==> src/rtl/irq_ctrl.sv <==
// Priority interrupt controller: masks and prioritises level requests, presents one
// request plus cause code to the core, and acknowledges the serviced line on return.
module irq_ctrl #(
  parameter int          N_IRQ      = 16,
  parameter logic [31:0] CAUSE_BASE = 32'h8000_0010
) (
  input  logic             clk_i,
  input  logic             rst_i,
  input  logic [N_IRQ-1:0] irq_req_i,
  output logic [N_IRQ-1:0] irq_ret_o,
  output logic             core_irq_req_o,
  output logic [31:0]      core_irq_cause_o,
  input  logic             core_irq_ret_i,
  input  logic             req_i,
  input  logic             write_enable_i,
  input  logic [31:0]      addr_i,
  input  logic [31:0]      write_data_i,
  output logic [31:0]      read_data_o
);

  typedef enum logic [1:0] {
    IDLE = 2'd0,
    BUSY = 2'd1,
    ACK  = 2'd2
  } state_e;

  state_e           state_q, state_d;
  logic [N_IRQ-1:0] mask_q, mask_d;
  logic [N_IRQ-1:0] ret_q, ret_d;
  logic [3:0]       id_q, id_d;
  logic             core_req_q, core_req_d;
  logic [31:0]      cause_q, cause_d;
  logic [31:0]      rdata_q, rdata_d;

  logic [N_IRQ-1:0] pending_s;
  logic [3:0]       win_s;
  logic [31:0]      rd_mux_s;
  logic             bus_wr_s;
  logic             bus_rd_s;
  logic             unused_s;

  // Lowest set bit wins; scanning downwards leaves the lowest index last.
  function automatic logic [3:0] lowest_set(input logic [N_IRQ-1:0] vec);
    logic [3:0] idx;
    idx = 4'd0;
    for (int i = N_IRQ - 1; i >= 0; i--) begin
      idx = vec[i] ? 4'(i) : idx;
    end
    return idx;
  endfunction

  assign unused_s = ^write_data_i;

  // Bus decode, register window and pending/winner computation.
  always_comb begin
    pending_s = irq_req_i & mask_q;
    win_s     = lowest_set(pending_s);
    bus_wr_s  = req_i & write_enable_i;
    bus_rd_s  = req_i & ~write_enable_i;

    case (addr_i)
      32'h0000_0000: rd_mux_s = 32'(mask_q);
      32'h0000_0004: rd_mux_s = 32'(pending_s);
      32'h0000_0008: rd_mux_s = {(state_q != IDLE), 27'd0, id_q};
      default:       rd_mux_s = 32'd0;
    endcase

    if (bus_wr_s && (addr_i == 32'h0000_0000)) begin
      mask_d = write_data_i[N_IRQ-1:0];
    end else begin
      mask_d = mask_q;
    end

    if (bus_rd_s) begin
      rdata_d = rd_mux_s;
    end else begin
      rdata_d = rdata_q;
    end
  end

  // Arbitration FSM next-state; the request is held through BUSY regardless of inputs.
  always_comb begin
    state_d    = state_q;
    id_d       = id_q;
    core_req_d = core_req_q;
    cause_d    = cause_q;
    ret_d      = {N_IRQ{1'b0}};

    case (state_q)
      IDLE: begin
        if (|pending_s) begin
          id_d       = win_s;
          cause_d    = CAUSE_BASE + {28'd0, win_s};
          core_req_d = 1'b1;
          state_d    = BUSY;
        end else begin
          state_d = IDLE;
        end
      end
      BUSY: begin
        if (core_irq_ret_i) begin
          core_req_d = 1'b0;
          for (int i = 0; i < N_IRQ; i++) begin
            ret_d[i] = (id_q == 4'(i));
          end
          state_d = ACK;
        end else begin
          state_d = BUSY;
        end
      end
      ACK: begin
        core_req_d = 1'b0;
        state_d    = IDLE;
      end
      default: begin
        core_req_d = 1'b0;
        state_d    = IDLE;
      end
    endcase
  end

  // State and output registers.
  always_ff @(posedge clk_i or posedge rst_i) begin
    if (rst_i) begin
      state_q    <= IDLE;
      mask_q     <= {N_IRQ{1'b0}};
      ret_q      <= {N_IRQ{1'b0}};
      id_q       <= 4'd0;
      core_req_q <= 1'b0;
      cause_q    <= 32'd0;
      rdata_q    <= 32'd0;
    end else begin
      state_q    <= state_d;
      mask_q     <= mask_d;
      ret_q      <= ret_d;
      id_q       <= id_d;
      core_req_q <= core_req_d;
      cause_q    <= cause_d;
      rdata_q    <= rdata_d;
    end
  end

  assign irq_ret_o        = ret_q;
  assign core_irq_req_o   = core_req_q;
  assign core_irq_cause_o = cause_q;
  assign read_data_o      = rdata_q;

endmodule

==> config.mk <==
export PLATFORM = asap7
export DESIGN_NAME = irq_ctrl
export DESIGN_NICKNAME = d
export VERILOG_FILES = /design/src/rtl/irq_ctrl.sv
export SDC_FILE = /design/constraint.sdc
export NUM_CORES = 1
export LEC_CHECK = 0
export ABC_AREA = 1
export ABC_CLOCK_PERIOD_IN_PS = 430
export BUFFER_PORTS_ARGS = -buffer_cell BUFx2_ASAP7_75t_R
export CORE_ASPECT_RATIO = 1.25
export CORE_MARGIN = 1
export CORE_UTILIZATION = 30
export CORNER = WC
export CTS_BUF_LIST = BUFx8_ASAP7_75t_R BUFx16f_ASAP7_75t_R
export CTS_CLUSTER_DIAMETER = 40
export DETAILED_ROUTE_END_ITERATION = 7
export HOLD_SLACK_MARGIN = 10.0
export SYNTH_ARGS = -nofsm -noshare
export SYNTH_HDL_FRONTEND = slang
export SYNTH_SLANG_ARGS = --single-unit
==> constraint.sdc <==
# times in ps, capacitances in fF
create_clock -name clk_i -period 430 [get_ports clk_i]
set_input_delay 43 -clock clk_i [delete_from_list [all_inputs] [get_ports clk_i]]
set_output_delay 43 -clock clk_i [all_outputs]
set_load 0.5 [all_outputs]
---- Word level (Yosys, flattened, before mapping) ----
Cells that the tools add are included.
word-level totals
  flip-flop bits (word level) ............. 103
  input bits .............................. 85
  output and inout bits ................... 81
cells by class
  add/sub/neg operators ................... 1
  eq/ne operators ......................... 20
  muxes and demuxes ....................... 25
  bitwise gates (word level) .............. 4
  reduce and logical (&&, ||, !) cells .... 8
operators with widths
  kind                                                   count
  case mux 32 bit (3 select lines)                       1
  two-way mux 4 bit                                      16
  adder 32 x 4 -> 32 bit (first input constant)          1
  equality test 32 x 3 -> 1 bit (second input constant)  1
  equality test 32 x 4 -> 1 bit (second input constant)  1
  equality test 4 bit (second input constant)            8
  logical NOT 32 bit                                     1
  two-way mux 16 bit                                     2
  bitwise AND 16 bit                                     1
  equality test 4 x 3 -> 1 bit (second input constant)   4
  OR reduction 16 bit                                    1
  equality test 4 x 2 -> 1 bit (second input constant)   2
  equality test 4 x 1 -> 1 bit (second input constant)   1
  logical NOT 4 bit                                      1
  != test 2 bit (second input constant)                  2
  case mux 2 bit (2 select lines)                        1
  AND reduction 2 bit                                    2
  two-way mux 1 bit                                      3
  bitwise AND 1 bit                                      2
  equality test 2 x 1 -> 1 bit (second input constant)   1
  logical NOT 2 bit                                      1
  two-way mux 2 bit                                      1
  case mux 1 bit (2 select lines)                        1
  nonzero test 2 bit                                     1
  2 further kinds                                        2

---- Depth between registers and ports, before layout ----
Gate-level depths: netlist of the first run.
  depth after elaboration ................. 18
  gate-level depth with buffers ........... 10
  depth with buffers taken out ............ 10

---- Worst setup path before layout of the first run ----
No wires, ideal clock.
  path type ............................... reg-to-reg
  from .................................... reg mask_q[12]
  to ...................................... reg id_q[0]
  library setup time ...................... 36.4 ps
  data arrival time ....................... 338.5 ps
  setup slack ............................. 55.0 ps
  cell stages (with the launch flop) ...... 11
  clock period less this slack ............ 375.0 ps
  cell sequence ........................... DFFASRHQNx1 -> INVx2 -> AND2x2 -> NOR2x1 -> INVx1 -> NOR2x1 -> NAND2x1 -> NAND2x1 -> AND2x4 -> AO21x1 -> OAI21x1
on the way
  word-level cells in the longest chain between the ends .. 14
RTL lines
  element                           RTL line  RTL
  from (decl)                       28        logic [N_IRQ-1:0] mask_q, mask_d;
  from (signal assigned)            126       mask_q <= {N_IRQ{1'b0}};
  from (signal assigned)            134       mask_q <= mask_d;
  bitwise AND 16 bit *              56        pending_s = irq_req_i & mask_q;
  two-way mux 4 bit (13 in series)  47        idx = vec[i] ? 4'(i) : idx;
  to (signal assigned)              136       id_q <= id_d;
  to (decl)                         30        logic [3:0] id_q, id_d;
Mark *: on every way between the ends. The rest lies on a longest branch, timed or not.
A chain may end at the register's enable or synchronous reset.

---- Worst setup path in the final report of the first run ----
Ends and elaborated chain as after synthesis.

==> results.toml, run 1 <==
[status]
status = "completed"

[route]
vias_per_cell = 5.28
drc = 0
first_pass_iters = 3
postRouteWirelength_um = 1050
drt_iter0_drc = 83
via_count = 3429
drtAntennaViolNets = 0
wl_per_cell_um = 1.61

[clock_tree]
cts_sinks = 57
ctsResizeCount = 0
cts_buffers = 9
hold_buffers = 2
cts_setup_buffers = 0
clk_latency_ps = 74
tritoncts = "built"
path_clk_slew_ps = 21
cts_buffer_depth = 2
h-tree-depth = 3
cts_root_buffer = "BUFx8"

[setup_path]
slowest_delay_ps = 93
cpMaxStageDelayCell = "DFFASRHQNx1"
reg2reg_from = "mask_q[12]"
r2r-end = "id_q[0]"
end_kind = "register"
path_cells = "INVx2 > AND2x2 > NOR2x1 > INVx1 > NOR2x1 > NAND2x1 > NAND2x1 > AND2x4 > AO21x1 > OAI21x1"
crit_type = "reg -> reg"
path_depth = 10
path_buf_inv = 2
startpoint_type = "register"
crit_family = "simple AND/OR/NAND/NOR gates"
crit_start = "mask_q[12]"
r2r_setup_slack_ps = 30
critical_path_arrival_ps = 443
crit_path_max_fanout = 9
rr_worst_depth = 10
crit_required_ps = 474

[global_route]
grt-ovfl-total = 0
grt_usage_pct = 6.07
grt_start_max_net_pins = 35
grt_pass1_wl_um = 1640
grt_pass1_vias = 3480

[power_and_ir_drop]
powerDensity_mw_per_mm2 = 3420
p_leak_nw = 661
ir_worst_vdd_v = 0.00196

[die]
die_x_um = 13.3
die_area_um2 = 214
fp.dieH_um = 16.1
core_um2 = 155
start_util_pct = 30.8
rows = 51
ios = 166

[sta]
setup_viol = 0
min_period_over_period_pct = 92.9
min_period_ps = 400
rsz0062_at_grt = "no"
slew_headroom_pct = 38.8
hold_violations = 0
fmax_ghz = 2.50
clock_skew_ps = 3.87
worst_pin_slew_ps = 196
drv_slew = 0
setup_tns_ps = 0
setup_slack_ps = 30.4

[hold_path]
hold_class = "in -> reg"
holdPathStages = 3
min_from = "irq_req_i[0]"
min_to = "id_q[0]"

[place]
place.gp.congestion = 0.547
post-place-ws_ps = 27.9
io_buffers = 108
dp_hpwl_um = 881

[synthesis]
synth-seq-area-share_pct = 45.3
syn-cell-area_um2 = 47.7
synthCells = 375
synth_seq_cells = 57
yosys_warnings = 1
ys_types = 28
syn_area_per_cell_um2 = 0.127

[final_layout]
num-fill-cells = 870
finalNetCount = 627
syn_to_final_growth_pct = 28.7
drive_gt1_share_pct = 34.7
antenna_cells = 0

[run]
cap_violations = 0
## layer usage
metal,up-vias,wire [µm],track usage (%)
M1,1380,-,-
M6,0,0,0
M4,90,123,3.61
M5,0,94,3.73
M2,1737,341,10.6
M7,-,0,0
M3,222,488,12.1
## layout by cell type, fill, tap and decap left out, types with 2 or more instances in the layout
cell           n
BUFx8          9
AND5x1         2
BUFx2        112
OA21x2         5
INVx4          2
INVx2          3
NOR2x1        24
INVx3          2
AOI21x1       14
OA211x2       12
AND2x2        12
AO21x1         8
OR3x1          3
NAND2x1       17
TIEHIx1       57
OAI21x1        5
AND3x1        42
AO21x2        14
AO22x2        10
AO22x1         4
INVx1         80
BUFx6f         2
TIELOx1       41
DFFASRHQNx1   57
## where the power goes
group	leakage, nW	switching, mW	internal, mW	total (mW)
clock network	38.5	0.0510	0.0613	0.112
logic	516	0.0150	0.0104	0.0259
registers	106	0.000463	0.0711	0.0716
total	661	0.0664	0.143	0.210
## worst reg2reg max path, stage by stage, from the launching register on
cell         delay (ps)
DFFASRHQNx1          93
INVx2                21
AND2x2               38
NOR2x1               23
INVx1                21
NOR2x1               23
NAND2x1              27
NAND2x1              21
AND2x4               43
AO21x1               40
OAI21x1              19
## cell usage after synthesis
| cell | count | share of area, % |
|---|---|---|
| AND2x2 | 12 | 2.2 |
| NOR3x2 | 1 | 0.61 |
| AO22x1 | 4 | 1.1 |
| AOI22x1 | 1 | 0.31 |
| NAND2x1 | 17 | 3.1 |
| NOR2x1 | 24 | 4.4 |
| INVx2 | 2 | 0.24 |
| OAI21x1 | 5 | 1.2 |
| OR2x2 | 1 | 0.18 |
| AND4x1 | 1 | 0.21 |
| INVx1 | 80 | 7.3 |
| OA21x2 | 5 | 1.1 |
| DFFASRHQNx1 | 57 | 45 |
| AND2x4 | 1 | 0.31 |
| BUFx2 | 52 | 8.0 |
| BUFx6f | 3 | 0.92 |
| AO22x2 | 10 | 3.1 |
| OA211x2 | 12 | 2.9 |
| TIELOx1 | 1 | 0.092 |
| TIEHIx1 | 1 | 0.092 |
| AND5x1 | 2 | 0.49 |
| NAND2x2 | 1 | 0.31 |
| OR3x1 | 3 | 0.55 |
| AO21x2 | 14 | 3.0 |
| AND3x1 | 42 | 7.7 |
| AOI211x1 | 1 | 0.37 |
| AOI21x1 | 14 | 3.4 |
| AO21x1 | 8 | 1.5 |
## flip-flops by register name, indices dropped and copies added (netlist names)
register,count
core_irq_cause_o,2
core_irq_req_o,1
id_q,3
irq_ret_o,16
mask_q,16
read_data_o,17
state_q,2
## per-stage QoR
step / utilization [%] / cell area (µm²) / hold slack, ps / instances / total power, mW
finish: 39.7 / 61.3 / 14.2 / 649 / 0.210
global route: 39.7 / 61.3 / 12.8 / 649 / 0.218
CTS: 39.7 / 61.3 / 12.2 / 649 / 0.212
detailed placement: 38.2 / 59.0 / 84.0 / 631 / 0.0987
global placement: 38.2 / 59.0 / 81.9 / 631 / 0.0985
floorplan: - / 51.9 / 62.9 / 471 / 0.0908
## final cells by class
| class | instances | area [µm²] | area share, % |
|---|---|---|---|
| clock buffer | 9 | 1.57 | 2.57 |
| sequential | 57 | 21.6 | 35.2 |
| clock inverter | 7 | 0.569 | 0.927 |
| inverter | 82 | 3.65 | 5.94 |
| multi-input combinational | 179 | 18.1 | 29.6 |
| tap | 102 | 2.97 | 4.85 |
| timing repair buffer | 115 | 8.54 | 13.9 |
| tie | 98 | 4.29 | 6.99 |
## worst max-delay path by stage
stage                      to  slack [ps]
floorplan             id_q[0]          55
global placement    mask_q[1]          31
finish                id_q[0]          30
detailed placement  mask_q[0]          28
global route          id_q[0]          11
CTS                   id_q[0]          27
## cells by family after synthesis
group / Yosys count / share of synthesized area [%]
buffers and inverters: 137 / 16.5
and+or+nand+nor: 105 / 20.1
AOI/OAI and AO/OA: 74 / 18.0
DFF: 57 / 45.3
other: 2 / 0.183
(Power assumes the default switching activity.)
==> run 2, diff against run 1 <==
- ABC_CLOCK_PERIOD_IN_PS: 430 -> 510
- clock period: 430 -> 510 ps (I/O delays scaled with it)
==> run 2 against run 1 <==
  * Sequential share of layout area up 0.14 points
  * Sequential power is 16% lower
  * Global-route usage rose by 0.061 points
  * Via count increased by 0.29%
  * Combinational power down 17%
  * Die area unchanged
  * Critical endpoint unchanged
  * Largest power group unchanged
==> results.toml, run 2 (synthesis gave the netlist of run 1 again) <==
[clock_tree]
cts_root_buffer = "BUFx8"
path_clk_slew_ps = 21
cts_buffer_depth = 2
cts_sinks = 57
cts_setup_buffers = 0
h-tree-depth = 3
tritoncts = "built"
hold_buffers = 0
ctsResizeCount = 0
clk_latency_ps = 74
cts_buffers = 9

[setup_path]
startpoint_type = "register"
crit_path_max_fanout = 9
crit_type = "reg -> reg"
end_kind = "register"
critical_path_arrival_ps = 442
crit_required_ps = 553

[place]
place.gp.congestion = 0.538
dp_hpwl_um = 861
io_buffers = 108
dpl_cell_area_um2 = 58.8

[sta]
fin_hold_ws_ps = 14.9
worst_pin_slew_ps = 233
hold_violations = 0
rsz0062_at_grt = "no"
setup_viol = 0
slew_headroom_pct = 27.2
setup_tns_ps = 0
min_period_over_period_pct = 78.3
fmax_ghz = 2.50
min_period_ps = 399
clock_skew_ps = 3.93
drv_slew = 0

[final_layout]
final_util_pct = 39.5
finalNetCount = 624
final_area_um2 = 61.1
final_cell_mix = "111 x BUFx2, 79 x INVx1, 57 x DFFASRHQNx1, 57 x TIEHIx1, 42 x AND3x1"
drive_gt1_share_pct = 34.4
largest_reg_flops = 17
final_common_cell = "BUFx2"
antenna_cells = 0
syn_to_final_growth_pct = 28.1
num-fill-cells = 830

[power_and_ir_drop]
power_frac_comb_pct = 11.9
p_leak_nw = 654
ir_worst_vdd_v = 0.00204
power_switching_mw = 0.0529
powerDensity_mw_per_mm2 = 2980
internal_power_mw = 0.128
total_power_mw = 0.182
seqPwrFrac_pct = 33.2
p_clk_share_pct = 54.9
swShare_pct = 29.1

[route]
postRouteWirelength_um = 1040
first_pass_iters = 3
wl_per_cell_um = 1.62
via_count = 3439
drtAntennaViolNets = 0
drt_iter0_drc = 62
vias_per_cell = 5.33
drc = 0

[die]
die_area_um2 = 214
core_um2 = 155
die_x_um = 13.3
rows = 51
ios = 166
start_util_pct = 30.8
fp.dieH_um = 16.1

[hold_path]
hold_class = "in -> reg"

[run]
cap_violations = 0

[global_route]
grt-ovfl-total = 0
grt_pass1_wl_um = 1660
grt_start_max_net_pins = 44
grt_usage_pct = 6.14
grt_pass1_vias = 3472

[status]
status = "completed"
run 2: changes by cell type in the layout (fill, tap and decap cells not counted):
cell    change
BUFx2       -1
BUFx6f      -2
BUFx8       +2
INVx1       -1
INVx2       -1
INVx3       +1
INVx4       -1
INVx6       -1
run 2: critical path, cell delays in order (launching register included):
cell and delay (ps):
DFFASRHQNx1 92, INVx2 21, AND2x2 37, NOR2x1 22, INVx1 20, NOR2x1 24
NAND2x1 27, NAND2x1 22, AND2x4 43, AO21x1 39, OAI21x1 19
run 2: metal layers:
layer  routed length, µm  track usage (%)  up-vias
M1                     -                -     1373
M2                   340             11.0     1753
M3                   493             12.3      232
M4                   133             3.99       81
M5                    74             2.89        0
M6                     0                0        0
M7                     0                0        -
run 2: area by class of cell:
class / instances / area [µm²] / area share (%)
flip-flops and latches: 57 / 21.6 / 35.4
multi-input cells: 179 / 18.1 / 29.7
repair buffers: 112 / 8.18 / 13.4
tie cells: 98 / 4.29 / 7.02
inverters: 82 / 3.65 / 5.97
well taps: 102 / 2.97 / 4.87
clock buffers: 11 / 1.92 / 3.15
clock inverters: 4 / 0.335 / 0.549
run 2: per-stage QoR:
step	std cells	setup slack (ps)
after floorplan	471	135
after global placement	630	69.1
after detailed placement	630	66.6
after CTS	645	107
after global routing	645	90.8
final	645	111
run 2: final timing paths:
check	cells after the start	slack, ps	start	end
worst max-delay path	10	111	mask_q[12]	id_q[0]
worst min-delay path	2	15	core_irq_ret_i	state_q[1]
worst max register to register	10	111	mask_q[12]	id_q[0]
worst min register to register	1	83	core_irq_cause_o[4]	core_irq_cause_o[4]
max in group asynchronous	3	350	rst_i	mask_q[5]
min in group asynchronous	2	21	rst_i	mask_q[10]
run 2: power by group through the flow:
| stage | clock network [mW] | registers (mW) | logic [mW] |
|---|---|---|---|
| 2_1_floorplan | 0 | 0.0618 | 0.0148 |
| 3_3_place_gp | 0 | 0.0618 | 0.0212 |
| 3_5_place_dp | 0 | 0.0618 | 0.0214 |
| 4_1_cts | 0.101 | 0.0605 | 0.0214 |
| 5_1_grt | 0.105 | 0.0605 | 0.0233 |
| 6_report | 0.0999 | 0.0605 | 0.0216 |
==> run 3, diff against run 2 <==
- ABC_CLOCK_PERIOD_IN_PS: 510 -> 330
- clock period: 510 -> 330 ps (I/O delays scaled with it)
==> run 3 against run 2 <==
  * The run now ends with setup timing unresolved
  * Combinational power is 75% higher
  * Clock power is 53% higher
  * Worst setup slack worse by 150 ps
  * First-iteration DRC count is 19% higher
  * Die area stayed put
  * Routed wire length is 8.2% higher
  * Global-route usage is 0.45 points higher
  * Count of clock-buffer cells in the layout is 2 lower
  * Cell count is 13% higher
  * Sequential share of layout area is 3.5 points lower
  * Via count is 12% higher
  * Flip-flop and latch count stayed put
  * Highest routed layer unchanged
==> results.toml, run 3 (synthesis gave the netlist of run 1 again) <==
[route]
first_pass_iters = 2
via_count = 3845
drc = 0
wirelength_m2_um = 375
postRouteWirelength_um = 1130
drt_iter0_drc = 74
wl_m4_um = 132
drtAntennaViolNets = 0
vias_per_cell = 5.30
wl_per_cell_um = 1.55
dr_wl_m3_um = 537

[run]
cap_violations = 0

[setup_path]
path_cells = "INVx1 > AND2x2 > AOI21x1 > INVx1 > NOR2x1 > AO21x1 > AND2x4 > AO21x1 > OAI21x1"
crit_type = "reg -> reg"
end_kind = "register"
crit_required_ps = 376
cpMaxStageDelayCell = "DFFASRHQNx1"
crit_family = "compound AO/OA/AOI/OAI gates"
slowest_delay_ps = 85
startpoint_type = "register"
crit_path_max_fanout = 7
path_buf_inv = 2
critical_path_arrival_ps = 412

[status]
violations = "setup timing"
status = "finished, violations left"

[final_layout]
num-fill-cells = 863
syn_to_final_growth_pct = 42.0
largest_reg_flops = 17
final_cell_mix = "185 x BUFx2, 74 x INVx1, 57 x DFFASRHQNx1, 57 x TIEHIx1, 42 x AND3x1"
finalNetCount = 704
final_area_um2 = 67.7
final_common_cell = "BUFx2"
drive_gt1_share_pct = 44.1
antenna_cells = 0
final_util_pct = 43.8
multi_input_area_um2 = 18.3
stdcell_count = 726
seq_area_um2 = 21.6

[global_route]
grt_usage_pct = 6.58
grt-ovfl-total = 0
grt_pass1_vias = 3831
grt_start_max_net_pins = 27
grt_pass1_wl_um = 1790

[sta]
min_period_ps = 365
slew_headroom_pct = 62.2
worst_pin_slew_ps = 121
min_period_over_period_pct = 111
rsz0062_at_grt = "yes"
drv_slew = 0
hold_violations = 0
setup_viol = 7
clock_skew_ps = 3.63
fmax_ghz = 2.74
setup_slack_ps = -35.3

[clock_tree]
cts_buffers = 9
tritoncts = "built"
clk_latency_ps = 75
cts_root_buffer = "BUFx8"
path_clk_slew_ps = 22
cts_sinks = 57
h-tree-depth = 3
cts_buffer_depth = 2

[power_and_ir_drop]
p_leak_nw = 815
powerDensity_mw_per_mm2 = 4200
ir_worst_vdd_v = 0.00284

[die]
fp.dieH_um = 16.1
rows = 51
die_x_um = 13.3
die_area_um2 = 214
start_util_pct = 30.8
ios = 166
core_um2 = 155

[place]
io_buffers = 108
dp.cells = 684
dp_hpwl_um = 917
dpl_cell_area_um2 = 63.2
place.gp.congestion = 0.573

[hold_path]
hold_class = "in -> async"
-- run 3: cell types whose count changed in the layout (fill, tap and decap cells not counted), sizes merged --
cell,delta
CKINVDC,+1
BUF,+78
INV,+2
-- run 3: worst min-delay path, cell delays in order --
cell,delay (ps)
BUFx2,23
BUFx2,29
INVx3,46
-- run 3: final cells by class --
class                      instances  share of cell area [%]
clock buffer                       9                    2.33
clock inverter                     7                    1.27
inverter                          82                    5.49
multi-input combinational        179                    27.0
sequential                        57                    31.9
tap                              102                    4.39
tie                               98                    6.33
timing repair buffer             192                    21.2
-- run 3: per-layer routing --
layer,up-vias,GRT usage (%),part of all wire (%)
M4,75,3.65,12
M5,0,3.27,7.2
M7,-,0,0
M1,1534,-,-
M3,284,13.3,48
M2,1952,12.1,33
M6,0,0,0
-- run 3: worst paths after layout --
| check | start | endpoint | slack [ps] | depth (start not counted) |
|---|---|---|---|---|
| setup reg to reg | mask_q[1] | id_q[0] | -35 | 9 |
| hold / removal | rst_i | irq_ret_o[15] | 10 | 3 |
| hold reg to reg | core_irq_cause_o[4] | core_irq_cause_o[4] | 85 | 1 |
| setup / recovery | mask_q[1] | id_q[0] | -35 | 9 |
| min in group clk_i | core_irq_ret_i | state_q[1] | 21 | 3 |
| max in group asynchronous | rst_i | irq_ret_o[6] | 208 | 4 |
-- run 3: stage by stage --
stage	hold slack (ps)	power (mW)	setup TNS, ps	setup WS (ps)
final	10.3	0.284	-200	-35.3
after global routing	13.4	0.296	-268	-43.9
after CTS	10.3	0.286	-183	-32.6
after detailed placement	71.4	0.130	-1001	-37.4
after global placement	71.3	0.129	-915	-33.2
after floorplan	51.0	0.118	-120	-39.5
-- run 3: repair_timing --
item                                    4_1_cts  5_1_grt
pin swaps                                     6        3
endpoints found under the setup margin        8        8
hold buffers                                 18        1
setup buffers                                 5        2
gates resized for setup                       6        1
hold endpoints to repair                     43        1
-- run 3: power breakdown --
part	internal (mW)	switching, mW	leakage, nW
logic	0.0162	0.0209	668
clock network	0.0817	0.0716	40.4
registers	0.0926	0.000634	106
